<file path="src/rtl/fp_pkg.sv">
// Shared definitions for the floating-point add/subtract unit.
//   fp_state_t  : control FSM state encoding
//   DEF_*       : default field widths (IEEE-754 single precision)
//   GRS_BITS    : guard/round/sticky bits carried below the fraction
//   fp_bias()   : exponent bias for a given exponent width
//   fp_inf()    : infinity pattern {sign, all-ones, 0}, zero-extended to 64 bits
//   fp_qnan()   : canonical quiet NaN {0, all-ones, 1, 0...0}, zero-extended to 64 bits
// Constant functions return 64-bit vectors; callers slice them to N+1 bits.
package fp_pkg;

    typedef enum logic [2:0] {
        ST_IDLE,
        ST_ALIGN,
        ST_ADD,
        ST_NORM,
        ST_ROUND,
        ST_DONE
    } fp_state_t;

    localparam int unsigned DEF_MANT_SIZE = 23;
    localparam int unsigned DEF_EXP_SIZE  = 8;
    localparam int unsigned GRS_BITS      = 3;

    function automatic int unsigned fp_bias(input int unsigned exp_size);
        return (32'd1 << (exp_size - 1)) - 32'd1;
    endfunction

    function automatic logic [63:0] fp_inf(input int unsigned man_size,
                                           input int unsigned exp_size,
                                           input logic        sign);
        logic [63:0] v;
        v = '0;
        for (int unsigned i = 0; i < exp_size; i++) begin
            v[man_size + i] = 1'b1;
        end
        v[man_size + exp_size] = sign;
        return v;
    endfunction

    function automatic logic [63:0] fp_qnan(input int unsigned man_size,
                                            input int unsigned exp_size);
        logic [63:0] v;
        v = fp_inf(man_size, exp_size, 1'b0);
        v[man_size - 1] = 1'b1;
        return v;
    endfunction

endpackage

</file>
<file path="src/rtl/fp_addsub_unit_lzc.sv">
// Combinational leading-zero counter.
//   value : input vector, MSB first
//   count : number of leading zeros (WIDTH when value is all zero)
module fp_lzc #(
    parameter int unsigned WIDTH = 27,
    localparam int unsigned CNT_W = $clog2(WIDTH + 1)
) (
    input  logic [WIDTH-1:0] value,
    output logic [CNT_W-1:0] count
);

    // Scanning LSB to MSB lets the highest set bit win the last assignment.
    always_comb begin
        count = CNT_W'(WIDTH);
        for (int unsigned i = 0; i < WIDTH; i++) begin
            if (value[i]) begin
                count = CNT_W'(WIDTH - 1 - i);
            end
        end
    end

endmodule

</file>
<file path="src/rtl/fp_addsub_unit.sv">
// Multi-cycle floating-point add/subtract unit, fixed latency of four enabled
// edges from the accepted load edge to done. Denormal inputs flush to zero.
// Build option: define ROUND_NEAREST_EN for round-to-nearest-even; otherwise
// the result is truncated toward zero.
// Ports:
//   clk, rst_n    : clock (rising edge), asynchronous active-low reset
//   enable        : 0 freezes all state and outputs
//   load          : start strobe, accepted only in IDLE/DONE
//   op            : 0 = A+B, 1 = A-B
//   A, B          : operands {sign, exp, frac}
//   result        : registered result
//   done, busy    : result valid / operation in flight
//   zero_flag, overflow, underflow, NAN : status registered with result
module fp_addsub_unit
    import fp_pkg::*;
#(
    parameter int unsigned Mantissa_Size = DEF_MANT_SIZE,
    parameter int unsigned Exponent_Size = DEF_EXP_SIZE
) (
    input  logic                                 clk,
    input  logic                                 rst_n,
    input  logic                                 enable,
    input  logic                                 load,
    input  logic                                 op,
    input  logic [Mantissa_Size+Exponent_Size:0] A,
    input  logic [Mantissa_Size+Exponent_Size:0] B,
    output logic [Mantissa_Size+Exponent_Size:0] result,
    output logic                                 done,
    output logic                                 busy,
    output logic                                 zero_flag,
    output logic                                 overflow,
    output logic                                 underflow,
    output logic                                 NAN
);

    localparam int unsigned M   = Mantissa_Size;
    localparam int unsigned E   = Exponent_Size;
    localparam int unsigned N   = M + E;
    localparam int unsigned W   = M + 1 + GRS_BITS;   // hidden + frac + G/R/S
    localparam int unsigned EW  = E + 2;              // signed, one spare bit
    localparam int unsigned LZW = $clog2(W + 1);

    localparam logic [63:0]          QNAN_FULL = fp_qnan(M, E);
    localparam logic [N:0]           QNAN      = QNAN_FULL[N:0];
    localparam logic [E-1:0]         EXP_ONES  = '1;
    localparam logic signed [EW-1:0] EXP_MAX   = EW'((1 << E) - 1);
    localparam logic signed [EW-1:0] EXP_MIN   = EW'(1);

`ifdef ROUND_NEAREST_EN
    localparam logic RNE = 1'b1;
`else
    localparam logic RNE = 1'b0;
`endif

    fp_state_t state;

    // Captured operands (B sign already reflects op)
    logic [N:0] a_q, b_q;

    // Single operation in flight, so each stage owns its own registers
    logic              sign_q, eff_sub_q, nan_q, inf_q, zero_q;
    logic [E-1:0]      ex_q;
    logic [W-1:0]      mx_q, my_q, m_q;
    logic [W:0]        sum_q;
    logic signed [EW-1:0] e_q;

    // ALIGN stage
    logic              a_sign, b_sign, a_nan, b_nan, a_inf, b_inf, a_zero, b_zero;
    logic [E-1:0]      a_exp, b_exp, x_exp, y_exp, diff;
    logic [M-1:0]      a_frac, b_frac, x_frac, y_frac;
    logic [N-1:0]      a_mag, b_mag;
    logic              x_sign, y_sign, x_zero, y_zero;
    logic [W-1:0]      mx_n, my_raw, my_n;
    logic [2*W-1:0]    sh_full;
    logic              nan_n, inf_n, sign_n;

    always_comb begin
        a_sign = a_q[N];   a_exp = a_q[N-1:M];   a_frac = a_q[M-1:0];
        b_sign = b_q[N];   b_exp = b_q[N-1:M];   b_frac = b_q[M-1:0];
        a_nan  = (a_exp == EXP_ONES) && (a_frac != '0);
        b_nan  = (b_exp == EXP_ONES) && (b_frac != '0);
        a_inf  = (a_exp == EXP_ONES) && (a_frac == '0);
        b_inf  = (b_exp == EXP_ONES) && (b_frac == '0);
        a_zero = (a_exp == '0);
        b_zero = (b_exp == '0);
        a_mag  = a_zero ? '0 : a_q[N-1:0];
        b_mag  = b_zero ? '0 : b_q[N-1:0];

        if (b_mag > a_mag) begin
            x_sign = b_sign; x_exp = b_exp; x_frac = b_frac; x_zero = b_zero;
            y_sign = a_sign; y_exp = a_exp; y_frac = a_frac; y_zero = a_zero;
        end else begin
            x_sign = a_sign; x_exp = a_exp; x_frac = a_frac; x_zero = a_zero;
            y_sign = b_sign; y_exp = b_exp; y_frac = b_frac; y_zero = b_zero;
        end

        mx_n   = x_zero ? '0 : {1'b1, x_frac, {GRS_BITS{1'b0}}};
        my_raw = y_zero ? '0 : {1'b1, y_frac, {GRS_BITS{1'b0}}};
        diff   = x_exp - y_exp;

        // Low half of the double-width shift holds everything shifted out
        sh_full = {my_raw, {W{1'b0}}} >> diff;
        if (32'(diff) > M + 2) begin
            my_n = W'(|my_raw);
        end else begin
            my_n = sh_full[2*W-1:W] | W'(|sh_full[W-1:0]);
        end

        nan_n  = a_nan | b_nan | (a_inf & b_inf & (a_sign != b_sign));
        inf_n  = a_inf | b_inf;
        sign_n = inf_n ? (a_inf ? a_sign : b_sign) : x_sign;
    end

    // ADD stage: |X| >= |Y| guarantees a non-negative difference
    logic [W:0] sum_n;

    always_comb begin
        if (eff_sub_q) begin
            sum_n = {1'b0, mx_q} - {1'b0, my_q};
        end else begin
            sum_n = {1'b0, mx_q} + {1'b0, my_q};
        end
    end

    // NORM stage
    logic [LZW-1:0]       lz;
    logic [W-1:0]         m_n;
    logic signed [EW-1:0] e_n;

    fp_lzc #(.WIDTH(W)) u_lzc (
        .value (sum_q[W-1:0]),
        .count (lz)
    );

    always_comb begin
        if (sum_q[W]) begin
            m_n = sum_q[W:1] | W'(sum_q[0]);
            e_n = {2'b00, ex_q} + EW'(1);
        end else begin
            m_n = sum_q[W-1:0] << lz;
            e_n = {2'b00, ex_q} - EW'(lz);
        end
    end

    // ROUND stage and packing
    logic                 inc;
    logic [M+1:0]         rounded;
    logic [M-1:0]         frac_out;
    logic signed [EW-1:0] e_r;
    logic [N:0]           res_n;
    logic                 zf_n, of_n, uf_n, nanf_n;

    always_comb begin
        inc      = RNE & m_q[2] & (m_q[1] | m_q[0] | m_q[3]);
        rounded  = {1'b0, m_q[W-1:GRS_BITS]} + (M+2)'(inc);
        if (rounded[M+1]) begin
            frac_out = rounded[M:1];
            e_r      = e_q + EW'(1);
        end else begin
            frac_out = rounded[M-1:0];
            e_r      = e_q;
        end

        res_n  = '0;
        zf_n   = 1'b0;
        of_n   = 1'b0;
        uf_n   = 1'b0;
        nanf_n = 1'b0;
        if (nan_q) begin
            res_n  = QNAN;
            nanf_n = 1'b1;
        end else if (inf_q) begin
            res_n = {sign_q, EXP_ONES, {M{1'b0}}};
        end else if (zero_q) begin
            zf_n = 1'b1;
        end else if (e_r >= EXP_MAX) begin
            res_n = {sign_q, EXP_ONES, {M{1'b0}}};
            of_n  = 1'b1;
        end else if (e_r < EXP_MIN) begin
            uf_n = 1'b1;
            zf_n = 1'b1;
        end else begin
            res_n = {sign_q, e_r[E-1:0], frac_out};
        end
    end

    always_ff @(posedge clk or negedge rst_n) begin
        if (!rst_n) begin
            state     <= ST_IDLE;
            a_q       <= '0;
            b_q       <= '0;
            sign_q    <= 1'b0;
            eff_sub_q <= 1'b0;
            nan_q     <= 1'b0;
            inf_q     <= 1'b0;
            zero_q    <= 1'b0;
            ex_q      <= '0;
            mx_q      <= '0;
            my_q      <= '0;
            sum_q     <= '0;
            m_q       <= '0;
            e_q       <= '0;
            result    <= '0;
            done      <= 1'b0;
            busy      <= 1'b0;
            zero_flag <= 1'b0;
            overflow  <= 1'b0;
            underflow <= 1'b0;
            NAN       <= 1'b0;
        end else if (enable) begin
            case (state)
                ST_IDLE, ST_DONE: begin
                    if (load) begin
                        a_q   <= A;
                        b_q   <= {B[N] ^ op, B[N-1:0]};
                        done  <= 1'b0;
                        busy  <= 1'b1;
                        state <= ST_ALIGN;
                    end
                end
                ST_ALIGN: begin
                    sign_q    <= sign_n;
                    eff_sub_q <= x_sign ^ y_sign;
                    nan_q     <= nan_n;
                    inf_q     <= inf_n;
                    ex_q      <= x_exp;
                    mx_q      <= mx_n;
                    my_q      <= my_n;
                    state     <= ST_ADD;
                end
                ST_ADD: begin
                    sum_q <= sum_n;
                    state <= ST_NORM;
                end
                ST_NORM: begin
                    m_q    <= m_n;
                    e_q    <= e_n;
                    zero_q <= (sum_q == '0);
                    state  <= ST_ROUND;
                end
                ST_ROUND: begin
                    result    <= res_n;
                    zero_flag <= zf_n;
                    overflow  <= of_n;
                    underflow <= uf_n;
                    NAN       <= nanf_n;
                    done      <= 1'b1;
                    busy      <= 1'b0;
                    state     <= ST_DONE;
                end
                default: state <= ST_IDLE;
            endcase
        end
    end

endmodule

</file>
<file path="config.mk">
export PLATFORM = asap7
export DESIGN_NAME = fp_addsub_unit
export DESIGN_NICKNAME = d
export VERILOG_FILES = /design/src/rtl/fp_pkg.sv /design/src/rtl/fp_addsub_unit_lzc.sv /design/src/rtl/fp_addsub_unit.sv
export SDC_FILE = /design/constraint.sdc
export NUM_CORES = 1
export LEC_CHECK = 0
export ABC_AREA = 1
export ABC_CLOCK_PERIOD_IN_PS = 650
export BUFFER_PORTS_ARGS = -buffer_cell BUFx2_ASAP7_75t_R
export CORE_ASPECT_RATIO = 1.1
export CORE_UTILIZATION = 55
export CORNER = BC
export CTS_CLUSTER_DIAMETER = 5
export CTS_CLUSTER_SIZE = 10
export DETAILED_ROUTE_END_ITERATION = 12
export PLACE_DENSITY = 0.72
export SLEW_MARGIN = 20
export SYNTH_ARGS = -nofsm -noshare
export SYNTH_HDL_FRONTEND = slang
export SYNTH_SLANG_ARGS = --single-unit
</file>
<file path="constraint.sdc">
# times in ps, capacitances in fF
create_clock -name clk -period 650 [get_ports clk]
set_clock_uncertainty 5 [all_clocks]
set_input_delay 130 -clock clk [delete_from_list [all_inputs] [get_ports clk]]
set_output_delay 130 -clock clk [all_outputs]
set_load 2 [all_outputs]
</file>
==> metrics.md, run 1 <==
| Metric | Value |
|---|---|
| MaxCap Viol Count | `0` |
| Initial Utilization | `0.5567` |
| # rows | `89` |
| Layout Nets | `2,754` |
| Total gr overflow | `0` |
| FF-to-FF setup slack | `15 ps` |
| Root Buffer | `BUFx8` |
| Most common library cells after synthesis | `305 x NOR2x1, 290 x AO21x1, 284 x INVx1` |
| M3 GRT Util | `0.2868` |
| Worst-Margin Slew | `226.3 ps` |
| Worst min path class | `reg -> reg` |
| Crit end category | `flip-flop` |
| Post-synthesis sequential area ratio | `0.2965` |
| CP required | `696 ps` |
| Clock Sinks | `230` |
| Total wire length | `6631 um` |
| GP Congestion | `0.6054` |
| Post-synthesis adder-cell area fraction | `0.005950` |
| Max Slew Vio Count | `0` |
| Kind of critical path | `reg -> reg` |
| Largest net degree at the start of global routing | `93` |
| Post-synth top area share | `0.2965` |
| Endpoints failing setup | `0` |
| Vias | `21,750` |
| I/O pin total | `around 110` |
| XOR/XNOR Fraction of Synth Area | `0.05564` |
| DP Wirelength | `5264 um` |
| First-pass GRT wire length | `10,310 um` |
| Most numerous cell on the critical path | `AOI21x1` |
| Combinational family with the most area after synthesis | `compound AO/OA/AOI/OAI gates` |
| Synth-to-layout area growth | `10.23%` |
| CTS tree | `built` |
| Max-Slew Margin vs Limit | `0.2928` |
| Clock Pin Slew Worst Setup and Hold Paths | `9 ps` |
| Reg2reg start | `b_q[28]` |
| Top_reg_cell synth | `DFFASRHQNx1` |
| Hold Vio Cnt, Final | `0` |
| Compound-cell area share of the yosys netlist | `0.3131` |
| Crit path DAT | `681 ps` |
| Inserted Diodes | `0` |
| Peak Freq | `approximately 1600 MHz` |
| Period utilization | `0.9764` |
| CP startpoint kind | `flip-flop` |
| Core ar. | `528.1 um^2` |
| Register bit total from synthesis | `230` |
| Post-synth ARST share | `1.000` |
| DR pass1 iterations | `4` |
| Number of global-route vias before repair | `19,810` |
| M4 usage | `0.02317` |
| TritonCTS Buffers | `35` |
| Tot GR Track Use | `0.1252` |
| Netlist cell types | `41` |
| Slowest cell on crit path | `DFFASRHQNx1` |
| Port bufs | `106` |
| Cell Area, Synth | `294.0 um^2` |
| Die Y | `26.25 um` |
| CP peak stage delay | `61 ps` |
| Via density | `7.564` |
| Simple-gate share of the synthesized area | `0.2453` |
| Initial DRC count | `402` |
| Most common cell in the netlist | `NOR2x1` |
| Antenna violation net count after detailed routing | `0` |
| Avg Cell Area, Syn | `0.1225 um^2` |
| H-tree depth | `2` |
| Largest cells by area after synthesis | `DFFASRHQNx1 30%, NOR2x1 9.1%, AO21x1 8.6%, AOI21x1 8.1%, OAI21x1 7.2%` |
| Most used routing layer | `M3` |
| Synthesized instance count | `2,401` |
| Die Wd | `24.05 um` |
| M2 Track Usage GR | `0.2641` |
| DRC viols | `0` |
| Status | `finished clean` |
| Ys Warns | `1` |
| Reg2Reg Depth | `31` |
| Fin crit period | `between 600 and 700 ps` |
| Area leader, netlist | `DFFASRHQNx1` |
| Top fanout value on the critical path | `38` |
| Hold path startpoint | `mx_q[5]` |
| Clk Latency, worst-skew pair | `75 ps` |
| Hold path depth | `1` |
| Maximum clock insertion buffer count | `3` |
| R2R Path End | `my_q[0]` |
| Worst Hold End | `mx_q[5]` |
| Routed WL per cell | `2.306 um` |
| Share of cells above drive strength 1 | `0.1843` |
| Die ar. | `631.2 um^2` |
| Setup TNS | `0 ps` |
-- routing by layer --
layer | part of all wire | vias up | wire length (um)
M6 | 0 | 2 | 0
M4 | 0.081 | 157 | 535
M7 | 0.0012 | - | 8
M3 | 0.55 | 1264 | 3666
M1 | - | 8263 | -
M2 | 0.33 | 12060 | 2211
M5 | 0.031 | 2 | 208
-- worst max-delay path by stage --
stage,startpoint,end,slack (ps)
final,b_q[28],my_q[0],15
after global routing,a_q[29],my_q[0],-0.2
after CTS,my_q[0],sum_q[26],20
after detailed placement,my_q[0],sum_q[26],26
after global placement,b_q[28],my_q[13],31
after floorplan,my_q[0],sum_q[26],67
-- state kept, by name, indices dropped and copies added (netlist names), 8 cells and up --
| register | count |
|---|---|
| sum_q | 28 |
| a_q | 32 |
| ex_q | 8 |
| result | 32 |
| mx_q | 24 |
| m_q | 23 |
| my_q | 27 |
| b_q | 32 |
| e_q | 10 |
-- cells in the final DEF (no fill, tap or decap), types with 4 or more instances in the layout --
master / synthesis / routed
OA21x2: 60 / 60
TIEHIx1: 1 / 230
DFFASRHQNx1: 230 / 230
XOR2x2: 73 / 73
NAND2x1: 231 / 231
BUFx3: 26 / 36
INVx2: 6 / 6
AO221x1: 7 / 7
AOI21x1: 205 / 205
NOR3x1: 18 / 18
AOI22x1: 23 / 23
XNOR2x2: 29 / 29
NAND2x2: 8 / 8
INVx5: 0 / 4
BUFx6f: 7 / 11
AOI211x1: 7 / 7
MAJx2: 4 / 4
INVx3: 0 / 4
OAI22x1: 22 / 22
NAND3x1: 20 / 20
BUFx16f: 0 / 30
BUFx8: 0 / 8
AND3x1: 64 / 62
NOR2x2: 4 / 4
AND2x2: 87 / 87
NOR2x1: 305 / 305
BUFx2: 101 / 107
AO32x1: 17 / 17
AND5x1: 6 / 6
AND4x1: 13 / 13
AO22x1: 26 / 26
OR2x2: 5 / 5
OA211x2: 8 / 8
OR4x1: 7 / 7
INVx1: 284 / 284
AO21x1: 290 / 290
OAI21x1: 182 / 182
OR3x1: 7 / 7
FAx1: 6 / 6
-- cells by family after synthesis --
group                    count (synthesis)
AO/OA/AOI/OAI                          849
XOR/XNOR                               102
adder cells (fa/ha/maj)                 10
buffers and inverters                  431
flip-flops                             230
other                                    1
AND/OR/NAND/NOR                        778
-- final cells by class --
type	instances	area (um^2)
Clock inverter	13	2.362
Tap cell	178	5.190
Inverter	290	12.77
Timing Repair Buffer	153	12.51
Fill cell	2861	204.0
Multi-Input combinational cell	1739	182.4
Tie cell	230	10.06
Clock buffer	42	11.63
Sequential cell	230	87.19
-- timing repair --
| item | in CTS | in global routing |
|---|---|---|
| endpoints found under the setup margin | 0 | 9 |
| setup buffers | 0 | 3 |
| gates resized for setup | 0 | 1 |
| hold buffers | 0 | 0 |
| hold endpoints to repair | 0 | 0 |
-- through the flow --
step	setup slack, ps	instance area (um^2)	util	cells	hold WS [ps]
6_report	15.35	324.1	0.6137	2875	33.76
5_1_grt	-0.2377	324.1	0.6137	2875	35.55
4_1_cts	19.68	323.8	0.6131	2872	33.96
3_5_place_dp	26.23	309.8	0.5866	2817	33.58
3_3_place_gp	30.96	309.8	0.5866	2817	33.30
2_1_floorplan	66.97	304.1	-	2630	31.87
-- critical path: cells and delay by family, from the launching register on --
| family | cells | cell delay, ps |
|---|---|---|
| xor+xnor | 1 | 31 |
| compound gates | 11 | 176 |
| buf+inv | 5 | 106 |
| flops | 1 | 61 |
| simple gates | 14 | 204 |
Power of run 1 is left out: the tool's default activity adds up to more than one toggle a clock period on the data nets, which glitch-free logic cannot reach.
==> run 2: changes to the inputs <==
--- a/config.mk
+++ b/config.mk
@@ -15,6 +15,7 @@
 export CTS_CLUSTER_SIZE = 10
 export DETAILED_ROUTE_END_ITERATION = 12
 export PLACE_DENSITY = 0.72
+export SETUP_SLACK_MARGIN = 20.0
 export SLEW_MARGIN = 20
 export SYNTH_ARGS = -nofsm -noshare
 export SYNTH_HDL_FRONTEND = slang
==> run 2 against run 1 <==
  * Worst setup slack better by 18 ps
  * Count of clock-buffer cells in the layout did not move
  * Register-to-register slack better by 18 ps
  * Via count fell by 0.38%
  * Largest cell class unchanged
  * Highest routed layer unchanged
==> metrics.md, run 2 (synthesized netlist as in run 1, its figures left out) <==
| Metric | Value |
|---|---|
| Peak Freq | `1623 MHz (+3.0%)` |
| Wl on M2 | `2208 um (-0.14%)` |
| Area of the multi-input gates | `182.5 um^2 (about the same)` |
| Fin crit period | `616.2 ps (-18.44 ps)` |
| Period utilization | `0.9480 (-0.02836)` |
| DR pass1 iterations | `4 (unchanged)` |
| Die Y | `26.25 um (unchanged)` |
| CP peak stage delay | `58 ps (-4 ps)` |
| Crit path DAT | `663 ps (-18 ps)` |
| Total gr overflow | `0 (unchanged)` |
| I/O pin total | `107 (unchanged)` |
| Pre-CTS setup slack | `26.23 ps (unchanged)` |
| Vias | `21,660 (-0.38%)` |
| DR WL M4 | `534 um (-0.19%)` |
| Antenna violation net count after detailed routing | `0 (unchanged)` |
| Maximum clock insertion buffer count | `3 (unchanged)` |
| Top fanout value on the critical path | `45 (+18%)` |
| Hold Vio Cnt, Final | `0 (unchanged)` |
| TritonCTS Buffers | `35 (unchanged)` |
| Commonest non-fill, non-tap cell in the layout | `NOR2x1` |
| Worst min path class | `reg -> reg` |
| DP Wirelength | `5264 um (unchanged)` |
| Layout Nets | `2,769 (+0.54%)` |
| Unrepaired setup endpoints after global routing | `no` |
| Kind of critical path | `reg -> reg` |
| First-pass GRT wire length | `10,310 um (unchanged)` |
| Status | `finished clean` |
| Post-route cell area | `325.6 um^2 (+0.45%)` |
| CTS tree | `built` |
| Endpoints failing setup | `0 (unchanged)` |
| Fin worst setup slack | `33.78 ps (+18.44 ps)` |
| Die Wd | `24.05 um (unchanged)` |
| Commonest non-fill, non-tap cells in the layout | `305 x NOR2x1, 290 x AO21x1, 283 x INVx1, 231 x NAND2x1` |
| Clk Latency, worst-skew pair | `75 ps (about the same)` |
| Critical path's top delay family | `compound AO/OA/AOI/OAI gates` |
| Wire length on M3 | `3671 um (+0.14%)` |
| Share of cells above drive strength 1 | `0.1895 (+0.005249)` |
| Clock Pin Slew Worst Setup and Hold Paths | `9 ps (about the same)` |
| Most numerous cell on the critical path | `AOI21x1` |
| Crit end category | `flip-flop` |
| Max Slew Vio Count | `0 (unchanged)` |
| CP startpoint kind | `flip-flop` |
| Placed Area | `309.8 um^2 (unchanged)` |
| Die ar. | `631.2 um^2 (unchanged)` |
| Total wire length | `6633 um (about the same)` |
| Fillers | `2,858 (-0.10%)` |
| # rows | `89 (unchanged)` |
| FF+latch area | `87.19 um^2 (unchanged)` |
| Setup TNS | `0 ps (unchanged)` |
| MaxCap Viol Count | `0 (unchanged)` |
| Slowest cell on crit path | `DFFASRHQNx1` |
| Root Buffer | `BUFx8` |
| Regs by FF count | `a_q x32, b_q x32, result x32` |
| Routed WL per cell | `2.295 um (-0.49%)` |
| Initial DRC count | `373 (-7.2%)` |
| DRC viols | `0 (unchanged)` |
| Clock Sinks | `230 (unchanged)` |
| Synth-to-layout area growth | `10.74%` |
| Core ar. | `528.1 um^2 (unchanged)` |
| Tot GR Track Use | `0.1252 (unchanged)` |
| GP Congestion | `0.6054 (unchanged)` |
| Initial Utilization | `0.5567 (unchanged)` |
| Number of global-route vias before repair | `19,810 (unchanged)` |
| Port bufs | `106 (unchanged)` |
| Max-Slew Margin vs Limit | `0.2799 (-0.01290)` |
| Final core occ | `0.6165 (+0.002788)` |
| Worst-Margin Slew | `230.4 ps (+4.127 ps)` |
| H-tree depth | `2 (unchanged)` |
| Largest net degree at the start of global routing | `93 (unchanged)` |
| Worst Path Buf+Inv | `5 (unchanged)` |
| CP required | `697 ps (about the same)` |
| Via density | `7.496 (-0.89%)` |
| Inserted Diodes | `0 (unchanged)` |
==> run 2: cell types whose count changed in the layout (fill, tap and decap cells not counted), sizes merged <==
cell,change
BUF,+15
==> run 2: worst paths after layout <==
path	from	cells past startpoint	slack, ps	to
worst max-delay path	b_q[27]	28	34	my_q[0]
worst min-delay path	mx_q[5]	1	34	mx_q[5]
worst max register to register	b_q[27]	28	34	my_q[0]
worst min register to register	mx_q[5]	1	34	mx_q[5]
max in group asynchronous	rst_n	2	437	my_q[16]
min in group asynchronous	rst_n	1	69	zero_flag
==> run 2: per-layer routing <==
layer | vias to the layer above | track usage | share of wire
M4 | 170 | 0.02317 | 0.081
M2 | 11990 | 0.2641 | 0.33
M6 | 4 | 0.00009871 | 0.00015
M1 | 8293 | - | -
M3 | 1201 | 0.2868 | 0.55
M7 | - | 0.001487 | 0.0018
M5 | 4 | 0.02848 | 0.031
==> run 2: final cells by class <==
type | count | share of cell area
Tie cell | 230 | 0.03090
Tap cell | 178 | 0.01594
Inverter | 290 | 0.03927
Sequential cell | 230 | 0.2678
Multi-Input combinational cell | 1739 | 0.5606
Timing Repair Buffer | 168 | 0.04254
Clock buffer | 42 | 0.03573
Clock inverter | 13 | 0.007254
==> run 2: worst register-to-register path, delay by kind of cell, from the launching register on <==
kind	cells	stage delay, ps
flops	1	58
simple gates	11	177
xor+xnor	1	31
compound gates	11	230
buf+inv	5	97
==> run 2: stage by stage <==
step / cells / hold WS, ps
floorplan: 2630 / 31.87
global placement: 2817 / 33.30
finish: 2890 / 33.77
detailed placement: 2817 / 33.58
CTS: 2872 / 33.96
global route: 2890 / 35.55
==> run 2: what timing repair did <==
item                       4_1_cts  5_1_grt
pin swaps                        0        8
hold endpoints to repair         0        0
gates resized for setup          1        4
setup buffers                    0       18
hold buffers                     0        0
setup endpoints to repair        1       23
Power of run 2 is left out for the same reason.
==> run 3: changes to the inputs <==
--- a/config.mk
+++ b/config.mk
@@ -9,12 +9,12 @@
 export ABC_CLOCK_PERIOD_IN_PS = 650
 export BUFFER_PORTS_ARGS = -buffer_cell BUFx2_ASAP7_75t_R
 export CORE_ASPECT_RATIO = 1.1
-export CORE_UTILIZATION = 55
+export CORE_UTILIZATION = 45
 export CORNER = BC
 export CTS_CLUSTER_DIAMETER = 5
 export CTS_CLUSTER_SIZE = 10
 export DETAILED_ROUTE_END_ITERATION = 12
-export PLACE_DENSITY = 0.72
+export PLACE_DENSITY = 0.61
 export SETUP_SLACK_MARGIN = 20.0
 export SLEW_MARGIN = 20
 export SYNTH_ARGS = -nofsm -noshare
==> run 3 against run 2 <==
  * Sequential cell count is the same
  * Largest cell class unchanged
  * Worst hold slack worse by 0.43 ps
  * Via count fell by 0.41%
  * Wire length increased by 5.4%
  * Sequential share of layout area shrank 0.40 points
  * Register-to-register slack got worse by 2 ps
  * Final cell count increased by 1.5%
  * Critical path depth grew 2
  * Count of clock-buffer cells in the layout rose by 10
  * Global-route usage shrank 1.5 points
==> metrics.md, run 3 (synthesized netlist as in run 1, its figures left out) <==
| Metric | Value |
|---|---|
| Status | `finished clean` |
| GP Congestion | `0.5965 (-1.5%)` |
| Core ar. | `643.0 um^2 (+22%)` |
| Setup TNS | `0 ps (unchanged)` |
| DR pass1 iterations | `4 (unchanged)` |
| Endpoints failing setup | `0 (unchanged)` |
| First-pass GRT wire length | `10,720 um (+4.0%)` |
| Share of cells above drive strength 1 | `0.1972 (+0.007696)` |
| Largest net degree at the start of global routing | `85 (-8.6%)` |
| Clock Pin Slew Worst Setup and Hold Paths | `8 ps (about the same)` |
| Total wire length | `6991 um (+5.4%)` |
| Hold path depth | `1 (unchanged)` |
| Wl on M2 | `2464 um (+12%)` |
| CTS tree | `built` |
| Port bufs | `106 (unchanged)` |
| Crit path DAT | `666 ps (+3 ps)` |
| Hold_ws | `33.34 ps (-0.4324 ps)` |
| # rows | `98 (+10%)` |
| Layout Nets | `2,786 (+0.61%)` |
| Wire length on M3 | `3920 um (+6.8%)` |
| Worst-Margin Slew | `211.4 ps (-19.00 ps)` |
| Kind of critical path | `reg -> reg` |
| Fin crit period | `618.7 ps (+2.481 ps)` |
| Initial DRC count | `357 (-4.3%)` |
| Reg2Reg Depth | `30 (+7.1%)` |
| Top fanout value on the critical path | `27 (-40%)` |
| I/O pin total | `107 (unchanged)` |
| Commonest non-fill, non-tap cell in the layout | `NOR2x1` |
| Tot GR Track Use | `0.1099 (-0.01536)` |
| Period utilization | `0.9518 (+0.003816)` |
| Total gr overflow | `0 (unchanged)` |
| Vias | `21,580 (-0.41%)` |
| Worst Path Buf+Inv | `7 (+2)` |
| Clk Latency, worst-skew pair | `73 ps (-2 ps)` |
| Die Y | `28.81 um (+9.7%)` |
| Root Buffer | `BUFx8` |
| Initial Utilization | `0.4573 (-0.09944)` |
| Inserted Diodes | `0 (unchanged)` |
| DRC viols | `0 (unchanged)` |
| Most numerous cell on the critical path | `OAI21x1` |
| DR WL M4 | `432 um (-19%)` |
| Max Slew Vio Count | `0 (unchanged)` |
| Max-Slew Margin vs Limit | `0.3393 (+0.05939)` |
| CP required | `698 ps (about the same)` |
| Die Wd | `26.37 um (+9.7%)` |
| Critical path's top delay family | `simple AND/OR/NAND/NOR gates` |
| Number of global-route vias before repair | `19,740 (-0.33%)` |
| Slowest cell on crit path | `DFFASRHQNx1` |
| TritonCTS Buffers | `41 (+17%)` |
| Routed WL per cell | `2.383 um (+3.8%)` |
| Clock Sinks | `230 (unchanged)` |
| DP Wirelength | `5554 um (+5.5%)` |
| Regs by FF count | `a_q x32, b_q x32, result x32` |
| Unrepaired setup endpoints after global routing | `yes` |
| Antenna violation net count after detailed routing | `0 (unchanged)` |
| CP peak stage delay | `60 ps (+2 ps)` |
| Via density | `7.353 (-1.9%)` |
| Peak Freq | `1616 MHz (-0.40%)` |
| Die ar. | `759.8 um^2 (+20%)` |
| CP startpoint kind | `flip-flop` |
| Stages on worst setup path | `30 (+7.1%)` |
| Crit end category | `flip-flop` |
| Maximum clock insertion buffer count | `3 (unchanged)` |
| MaxCap Viol Count | `0 (unchanged)` |
| Hold Vio Cnt, Final | `0 (unchanged)` |
| Commonest non-fill, non-tap cells in the layout | `305 x NOR2x1, 289 x AO21x1, 284 x INVx1, 231 x NAND2x1` |
| Synth-to-layout area growth | `12.42%` |
| H-tree depth | `2 (unchanged)` |
| Worst min path class | `reg -> reg` |
==> run 3: final cells by class <==
cell class | instances | area [um^2]
multi-input cells | 1739 | 182.5
clock buffers | 52 | 14.57
tie cells | 230 | 10.06
repair buffers | 179 | 14.92
clock inverters | 18 | 2.756
fillers | 3491 | 312.4
flip-flops and latches | 230 | 87.19
well taps | 196 | 5.715
inverters | 290 | 12.82
==> run 3: final timing paths <==
kind / slack, ps / end / startpoint
max: 31 / my_q[0] / b_q[29]
min: 33 / mx_q[5] / mx_q[5]
max reg2reg: 31 / my_q[0] / b_q[29]
min reg2reg: 33 / mx_q[5] / mx_q[5]
max in group asynchronous: 453 / my_q[5] / rst_n
min in group asynchronous: 65 / result[27] / rst_n
==> run 3: routing by layer <==
| metal | GRT usage | part of all wire | vias to the layer above |
|---|---|---|---|
| M6 | 0 | 0 | 0 |
| M7 | 0 | 0 | - |
| M5 | 0.02094 | 0.025 | 0 |
| M2 | 0.2309 | 0.35 | 12210 |
| M1 | - | - | 8336 |
| M4 | 0.01981 | 0.062 | 139 |
| M3 | 0.2563 | 0.56 | 892 |
==> run 3: what timing repair did <==
item / 4_1_cts / 5_1_grt
setup endpoints to repair: 0 / 10
setup buffers: 0 / 21
endpoints found under the hold margin: 0 / 0
resized for setup: 0 / 11
hold buffers: 0 / 0
==> run 3: through the flow <==
step	cell area (um^2)	std cells	worst slack [ps]	utilization
5_1_grt	330.6	2934	17.02	0.5141
3_5_place_dp	311.0	2843	29.30	0.4836
4_1_cts	328.3	2913	21.83	0.5106
3_3_place_gp	311.0	2843	28.09	0.4836
6_report	330.6	2934	31.30	0.5141
2_1_floorplan	304.1	2630	66.97	-
==> run 3: worst reg2reg max path: cells and delay by family (launching register included) <==
kind                      cells  stage delay, ps
and+or+nand+nor              11             165
AOI/OAI and AO/OA            10             160
buffers and inverters         7             142
xor gates and xnor gates      2              68
DFF                           1              60
Power of run 3 is left out for the same reason.
